===== src/rtl/stage_progress_ctrl.sv =====
// Three-stage reflex round sequencer: drives cumulative stage-cleared lights,
// stage index and play/win/lose status from start/clear/fail pulses and timers.
module stage_progress_ctrl #(
  parameter int STAGE_TIMEOUT = 50000000,
  parameter int PAUSE_CYCLES  = 25000000,
  parameter int RESULT_HOLD   = 100000000,
  parameter int CNT_W         = 27
) (
  input  logic       clk,
  input  logic       rst_n,
  input  logic       start,
  input  logic       stage_clear,
  input  logic       fail,
  output logic       light1,
  output logic       light2,
  output logic       light3,
  output logic [1:0] stage,
  output logic       playing,
  output logic       win,
  output logic       lose
);

  localparam logic [2:0] S_IDLE  = 3'd0;
  localparam logic [2:0] S_PLAY  = 3'd1;
  localparam logic [2:0] S_PAUSE = 3'd2;
  localparam logic [2:0] S_WIN   = 3'd3;
  localparam logic [2:0] S_LOSE  = 3'd4;

  localparam logic [CNT_W-1:0] PLAY_LAST  = CNT_W'(STAGE_TIMEOUT - 1);
  localparam logic [CNT_W-1:0] PAUSE_LAST = CNT_W'(PAUSE_CYCLES - 1);
  localparam logic [CNT_W-1:0] HOLD_LAST  = CNT_W'(RESULT_HOLD - 1);

  logic [2:0]       state;
  logic [CNT_W-1:0] cnt;

  always_ff @(posedge clk or negedge rst_n) begin
    if (!rst_n) begin
      state   <= S_IDLE;
      cnt     <= '0;
      light1  <= 1'b0;
      light2  <= 1'b0;
      light3  <= 1'b0;
      stage   <= 2'd0;
      playing <= 1'b0;
      win     <= 1'b0;
      lose    <= 1'b0;
    end else begin
      case (state)
        S_IDLE: begin
          cnt <= '0;
          // Lights hold so the finished round stays on the display.
          if (start) begin
            light1  <= 1'b0;
            light2  <= 1'b0;
            light3  <= 1'b0;
            stage   <= 2'd1;
            playing <= 1'b1;
            state   <= S_PLAY;
          end
        end

        S_PLAY: begin
          if (fail) begin
            state   <= S_LOSE;
            cnt     <= '0;
            playing <= 1'b0;
            lose    <= 1'b1;
          end else if (stage_clear) begin
            cnt <= '0;
            case (stage)
              2'd1:    light1 <= 1'b1;
              2'd2:    light2 <= 1'b1;
              2'd3:    light3 <= 1'b1;
              default: ;
            endcase
            if (stage == 2'd3) begin
              state   <= S_WIN;
              playing <= 1'b0;
              win     <= 1'b1;
            end else begin
              state <= S_PAUSE;
            end
          end else if (cnt == PLAY_LAST) begin
            state   <= S_LOSE;
            cnt     <= '0;
            playing <= 1'b0;
            lose    <= 1'b1;
          end else begin
            cnt <= cnt + 1'b1;
          end
        end

        S_PAUSE: begin
          if (cnt == PAUSE_LAST) begin
            state <= S_PLAY;
            cnt   <= '0;
            stage <= stage + 2'd1;
          end else begin
            cnt <= cnt + 1'b1;
          end
        end

        S_WIN, S_LOSE: begin
          if (cnt == HOLD_LAST) begin
            state <= S_IDLE;
            cnt   <= '0;
            stage <= 2'd0;
            win   <= 1'b0;
            lose  <= 1'b0;
          end else begin
            cnt <= cnt + 1'b1;
          end
        end

        default: begin
          // Unused encodings fall back to a clean idle.
          state   <= S_IDLE;
          cnt     <= '0;
          light1  <= 1'b0;
          light2  <= 1'b0;
          light3  <= 1'b0;
          stage   <= 2'd0;
          playing <= 1'b0;
          win     <= 1'b0;
          lose    <= 1'b0;
        end
      endcase
    end
  end

endmodule


===== config.mk =====
export PLATFORM = ihp-sg13g2
export DESIGN_NAME = stage_progress_ctrl
export DESIGN_NICKNAME = d
export VERILOG_FILES = /design/src/rtl/stage_progress_ctrl.sv
export SDC_FILE = /design/constraint.sdc
export NUM_CORES = 1
export LEC_CHECK = 0
export BUFFER_PORTS_ARGS = -buffer_cell sg13g2_buf_2
export CORE_MARGIN = 24
export CORE_UTILIZATION = 55
export CTS_CLUSTER_DIAMETER = 100
export DETAILED_ROUTE_END_ITERATION = 10
export PLACE_DENSITY = 0.75
export SLEW_MARGIN = 20
export SYNTH_ARGS = -nofsm -noshare
export SYNTH_HDL_FRONTEND = slang
export SYNTH_SLANG_ARGS = --single-unit
export TNS_END_PERCENT = 1

===== constraint.sdc =====
create_clock -name clk -period 2.6 [get_ports clk]
set_clock_uncertainty 0.2 [all_clocks]
set_input_delay 0.26 -clock clk [delete_from_list [all_inputs] [get_ports clk]]
set_output_delay 0.26 -clock clk [all_outputs]
set_load 0.02 [all_outputs]

======== After elaboration in Yosys (flattened, before gate mapping) ========
Cells that the tools add are included.
W data, S select, Z words.
storage, ports and cells
  register bits ........................... 38
  word-level logic and storage cells ...... 91
  bits of input ports ..................... 5
operators by class
  reductions and logical operators ........ 12
  bitwise operators ....................... 3
  equality and inequality tests ........... 22
  mux-type cells .......................... 43
  $add $sub $neg .......................... 2
operators with widths
  cell                     count
  $mux W27                 5
  $pmux W27 S3             1
  $add A27 B1 Y27 const B  1
  $eq A27 B25 Y1 const B   1
  $eq A27 B26 Y1 const B   1
  $eq A27 B27 Y1 const B   1
  $mux W1                  20
  $reduce_and A5 Y1        4
  $mux W3                  6
  $pmux W1 S3              6
  $ne A2 B2 Y1 const B     8
  $reduce_and A4 Y1        4
  $pmux W3 S4              1
  $ne A4 B4 Y1 const B     2
  $pmux W2 S4              1
  $eq A3 B2 Y1 const B     2
  $mux W2                  3
  $ne A3 B3 Y1 const B     2
  $eq A2 B2 Y1 const B     2
  $reduce_or A2 Y1         2
  $eq A3 B1 Y1 const B     1
  $eq A3 B3 Y1 const B     1
  $logic_not A3 Y1         1
  $not A1 Y1               3
  other kinds (3)          3

======== Logic depth before layout (Yosys ltp) ========
Gate-level depths: netlist of the first run.
  word-level depth ........................ 5
  gate-level depth with buffers ........... 8
  gate-level depth less buffers ........... 6

======== Least setup slack after synthesis of the first run ========
Ideal clock, no wire load.
  path kind ............................... register -> register
  start ................................... register cnt[1]
  end ..................................... register stage[0]
  arrival time ............................ 1,186 ps
  cell stages (with the launch flop) ...... 8
  library setup time ...................... 118 ps
  path slack .............................. 1,096 ps
  path through ............................ dfrbpq_1 -> and4_1 -> buf_8 -> nand4_1 -> nor4_2 -> nor3_2 -> nor4_1 -> mux2_1
between the ends
  word-level cells in the longest chain between the ends .. 3
  elaborated cells between the ends (all ways) .. 5
  those cells by class .................... eq/ne (4); reduce/logical (1)
ends and longest elaborated chain
  element                                           line     source
  start, declared                                   34       logic [CNT_W-1:0] cnt;
  start signal, assigned                            89       cnt <= cnt + 1'b1;
  start signal, assigned                            99       cnt <= cnt + 1'b1;
  start signal, assigned                            111      cnt <= cnt + 1'b1;
  $eq A27 B27 Y1 or $eq A27 B25 Y1 (tied branches)  104, 94
  $ne A2 B2 Y1 (no line)                            --
  $reduce_and A4 Y1 (no line) *                     --
  end signal, assigned                              97       stage <= stage + 2'd1;
  end, declared                                     17       output logic [1:0] stage,
Mark *: on every way between the ends. The rest lies on a longest branch, timed or not.
A chain may end at the register's enable or synchronous reset.

======== Worst setup path in the final report of the first run ========
  start ................................... register cnt[0]
  end ..................................... register state[0]
between the ends
  word-level cells in the longest chain between the ends .. 3
  elaborated cells between the ends (all ways) .. 7
  those cells by class .................... eq/ne (6); reduce/logical (1)
ends and longest elaborated chain
  element                                                 line  source
  $eq A27 B26 Y1, or another cell as far along            83    end else if (cnt == PLAY_LAST) begin
  $ne A4 B4 Y1 (no line) or $ne A2 B2 Y1 (tied branches)  --
  $reduce_and A4 Y1 (no line) *                           --
  end signal, assigned                                    81    state <= S_PAUSE;
  end signal, assigned                                    84    state <= S_LOSE;
  end signal, assigned                                    95    state <= S_PLAY;
  end, declared                                           33    logic [2:0] state;
Marked as above.

==> results of run 1 <==
-- layout make-up --
class	count	area (um2)
multi-input combinational	190	1960
sequential	38	1860
clock buffer	9	131
clock inverter	2	10.9
inverter	13	70.8
fill	358	2500
timing repair buffer	21	174
-- cells by family (layout without fill, tap and decap cells) --
kind of cell              Yosys count  after routing
DFF                                38             38
AOI/OAI and AO/OA                  29             29
buffers and inverters              20             45
and+or+nand+nor                   135            135
muxes                               1              1
xor gates and xnor gates           25             25
-- worst max-delay path, cell delays in order, from the launching register on --
cell      delay, ps
dfrbpq_1        240
and4_1          270
nand4_1         240
nor4_2          310
nor3_2          140
nor3_2          220
a22oi_1         100
-- state kept, by name, indices dropped and copies added (netlist names) --
register	cells
cnt	27
playing	1
light3	1
state	3
light2	1
light1	1
stage	2
win	1
lose	1
-- power breakdown --
part           switching, mW  internal (mW)
sequential            0.0445          0.853
combinational         0.0616         0.0568
clock                  0.132          0.129
-- worst paths after layout --
path | startpoint | to | depth (start not counted)
setup / recovery | cnt[0] | state[0] | 6
hold / removal | light2 | light2 | 2
setup reg to reg | cnt[0] | state[0] | 6
hold reg to reg | light2 | light2 | 2
max in group asynchronous | rst_n | cnt[10] | 3
min in group asynchronous | rst_n | light1 | 1
-- cell usage in the layout, fill, tap and decap left out, types with 4 or more instances in the layout --
| cell type | Yosys | final |
|---|---|---|
| buf_4 | 0 | 9 |
| nand3_1 | 10 | 10 |
| o21ai_1 | 10 | 10 |
| nor4_2 | 4 | 4 |
| inv_1 | 13 | 15 |
| and3_1 | 4 | 4 |
| nor2_1 | 40 | 40 |
| nand4_1 | 15 | 15 |
| dfrbpq_1 | 38 | 38 |
| and2_1 | 11 | 11 |
| xor2_1 | 13 | 13 |
| nor3_1 | 12 | 12 |
| buf_1 | 3 | 9 |
| buf_2 | 3 | 12 |
| xnor2_1 | 12 | 12 |
| a21oi_1 | 13 | 13 |
| nand2_1 | 14 | 14 |
| nand2b_1 | 5 | 5 |
-- metal layers --
| metal | track usage | share of wire |
|---|---|---|
| Metal5 | 0 | 0 |
| Metal4 | 0.000261 | 0.019 |
| Metal3 | 0.0923 | 0.45 |
| Metal2 | 0.137 | 0.53 |
-- through the flow --
stage | instances | worst slack [ps] | area, um2 | power, mW
after floorplan | 248 | 1100 | 3960 | 0.992
after global placement | 262 | 836 | 4060 | 1.02
after detailed placement | 262 | 795 | 4060 | 1.02
after CTS | 273 | 788 | 4210 | 1.28
after global routing | 273 | 657 | 4210 | 1.33
final | 273 | 760 | 4210 | 1.28
==> out/metrics.yaml, run 1 <==
status: "finished, final reports clean"
vias_per_cell: 6.57
synth_xor_area_frac: 0.0916
syn_inst: 248
final_nets: 278
die_y_um: 133
drtPass1Iterations: 4
start_util: 0.591
syn_area_um2: 3960
clock_latency_ps: 220
drt_wl_total_um: 6890
final_util: 0.627
syn_nets: 253
numPortBuffers: 12
slew_viol_final: 0
hold_slack_ps: 83.0
synth-simple-area-share: 0.326
grt_pass1_vias: 1858
cts.sinks: 38
vias: 1793
slew_headroom: 0.799
dp_hpwl_um: 5260
cts_buffers: 9
hold_buffers: 0
synth_ff_type: "dfrbpq_1"
period_share: 0.708
cts_resized: 0
place_congestion: 0.493
tritoncts: "built"
finalSetupTns_ps: 0
rsz0062_at_grt: "false"
grt_remaining_overflow: 0
die-area_um2: 17700
reg2reg_slack_ps: 760
clk_pin_slew_worst_paths_ps: 40
synth_cell_types: 32
cp_data_required_time_ps: 2490
die_w_um: 133
metal4_length_um: 133
ios: 13
placement_rows: 21
synthTopCellsByArea: "dfrbpq_1, nor2_1, xor2_1"
min_path_type: "flip-flop to flip-flop"
antenna_found_initial: 0
synth.most_common_cell: "nor2_1"
ant_nets: 0
grt_max_degree: 9
maxCapViolCount: 0
vdd_ir_drop_max_v: 0.00209
hold_violations: 0
post_drt_wl_per_cell_um: 25.2
wl_metal2_um: 3690
tap_cells: 0
synthToLayoutAreaGrowth_pct: 6.14
layout-drive-gt1-share: 0.114
grt_usage: 0.0562
synth_comb_area_leader: "simple AND/OR/NAND/NOR gates"
fin_crit_ps: 1840
arrival_ps: 1730
path_class: "flip-flop to flip-flop"
ys_ff_latch: 38
cp_max_fo: 8
powerDensity_nw_per_um2: 304
core-area_um2: 6710
cts-htree-levels: 3
worst_pin_slew_ps: 505
synthMuxAreaShare: 0.00458
synth_compound_area_frac: 0.0723
synthTopCellsByCount: "nor2_1, dfrbpq_1, nand4_1"
cts_root_buffer: "buf_4"
synth.avg_cell_area_um2: 16.0
cts_post_setup_buffers_inserted: 0
grt_pass1_wl_um: 11300
worstSetupStartpointType: "flip-flop"
antenna-diode-count: 0
synth_top_area_cell: "dfrbpq_1"
setup_viol: 0
leakage_nw: 173
wl_metal3_um: 3070
yosys.area.top_type_share: 0.470
drt_iter0_drc: 125
seq_area_frac_synth: 0.470
max_freq_mhz: 543
end_kind: "flip-flop"
drc_errors: 0
yosysWarnings: 1
clock_path_buffers: 2
fanout_violations: 0
(Power assumes the default switching activity.)
==> inputs of run 2 (changes only) <==
CORE_UTILIZATION = 54   (was 55)
PLACE_DENSITY = 0.77   (was 0.75)
clock period = 1.6 ns   (was 2.6 ns; I/O delays follow)
==> run 2 against run 1 <==
  * Sequential power grew 60%
  * Clock power grew 65%
  * Hold slack lost 23 ps
  * Critical path depth grew 2
  * Largest power group unchanged
==> out/metrics.yaml, run 2 (synthesis gave the netlist of run 1 again) <==
clk_pin_slew_worst_paths_ps: 50
status: "finished, final reports clean"
slew_viol_final: 0
grt_pass1_vias: 2032
cts-htree-levels: 3
vias: 1940
final_common_cell: "buf_1"
reg_top3: "cnt: 27 flops, state: 3 flops, stage: 2 flops"
pre_cts_ws_ps: -41.2
grt_remaining_overflow: 0
period_share: 0.978
vdd_ir_drop_max_v: 0.00382
worstSetupStartpointType: "flip-flop"
tap_cells: 0
final_nets: 319
worst_pin_slew_ps: 235
placement_rows: 22
post_drt_wl_per_cell_um: 23.5
antenna_found_initial: 0
largest_reg_flops: 27
cp_max_fo: 4
synthToLayoutAreaGrowth_pct: 15.4
drtPass1Iterations: 4
maxCapViolCount: 0
wl_metal3_um: 3280
dp_hpwl_um: 5700
fanout_violations: 0
grt_pass1_wl_um: 12000
start_util: 0.558
place_congestion: 0.516
fill_cells: 368
die_w_um: 134
drt_iter0_drc: 113
path_class: "flip-flop to flip-flop"
numPortBuffers: 12
cts_buffers: 9
clock_path_buffers: 2
clock_latency_ps: 230
powerDensity_nw_per_um2: 464
grt_max_degree: 9
rsz0062_at_grt: "true"
min_path_type: "primary input to flip-flop"
cts_root_buffer: "buf_4"
top_register: "cnt"
ant_nets: 0
leakage_nw: 179
fin_crit_ps: 1560
tritoncts: "built"
ios: 13
setup_ws_ps: 35.6
cp_data_required_time_ps: 1510
hold_slack_ps: 59.8
die-area_um2: 17900
antenna-diode-count: 0
dpl.cell_count: 294
setup_viol: 0
drt_wl_total_um: 7360
fin_cells: 314
slew_headroom: 0.906
max_freq_mhz: 639
die_y_um: 134
vias_per_cell: 6.18
wl_metal2_um: 3890
layout_common_cells: "buf_1, nor2_1, dfrbpq_1"
hold_violations: 0
end_kind: "flip-flop"
cts.sinks: 38
grt_usage: 0.0600
layout-drive-gt1-share: 0.131
metal4_length_um: 198
core-area_um2: 7110
power_mw: 2.12
arrival_ps: 1480
final_util: 0.644
drc_errors: 0
==> run 2: per-stage QoR <==
step                      TNS [ps]  instance area (um2)
after floorplan                  0                 3960
after global placement        -268                 4300
after detailed placement      -122                 4300
after CTS                        0                 4510
after global routing          -354                 4570
final                            0                 4570
==> run 2: cell type report <==
type	instances	area, um2	share of cell area
inverters	13	70.8	0.0155
multi-input cells	190	1980	0.433
clock buffers	9	131	0.0286
repair buffers	62	519	0.113
clock inverters	2	10.9	0.00238
flip-flops and latches	38	1860	0.407
==> run 2: metal layers <==
metal / share of wire / global-route usage / up-vias
Metal5: 0 / 0 / -
Metal1: - / - / 1025
Metal4: 0.027 / 0 / 0
Metal3: 0.45 / 0.0979 / 38
Metal2: 0.53 / 0.148 / 877
==> run 2: final timing paths <==
check / slack [ps] / start / depth (start not counted) / endpoint
worst max-delay path: 40 / cnt[21] / 8 / cnt[22]
worst min-delay path: 60 / start / 4 / stage[0]
worst max register to register: 40 / cnt[21] / 8 / cnt[22]
worst min register to register: 90 / light1 / 2 / light1
max in group asynchronous: 570 / rst_n / 3 / cnt[2]
min in group asynchronous: 330 / rst_n / 2 / cnt[13]
==> run 2: critical path, stage by stage, from the launching register on <==
cell and delay [ps]:
dfrbpq_1 210, and3_1 190, nand2_1 100, nor4_2 210, a21oi_2 150, buf_4 110, nor3_2 120, buf_2 120
nor2_1 40
==> run 2: power by group <==
group / internal [mW] / switching (mW)
registers: 1.39 / 0.0528
clock network: 0.210 / 0.223
logic: 0.121 / 0.132
total: 1.72 / 0.408
==> run 2: timing repair <==
action,CTS,global route
setup endpoints to repair,6,20
pin swaps,1,8
gates cloned,0,0
endpoints found under the hold margin,4,0
setup buffers,3,4
gates resized for setup,1,5
hold buffers,2,0
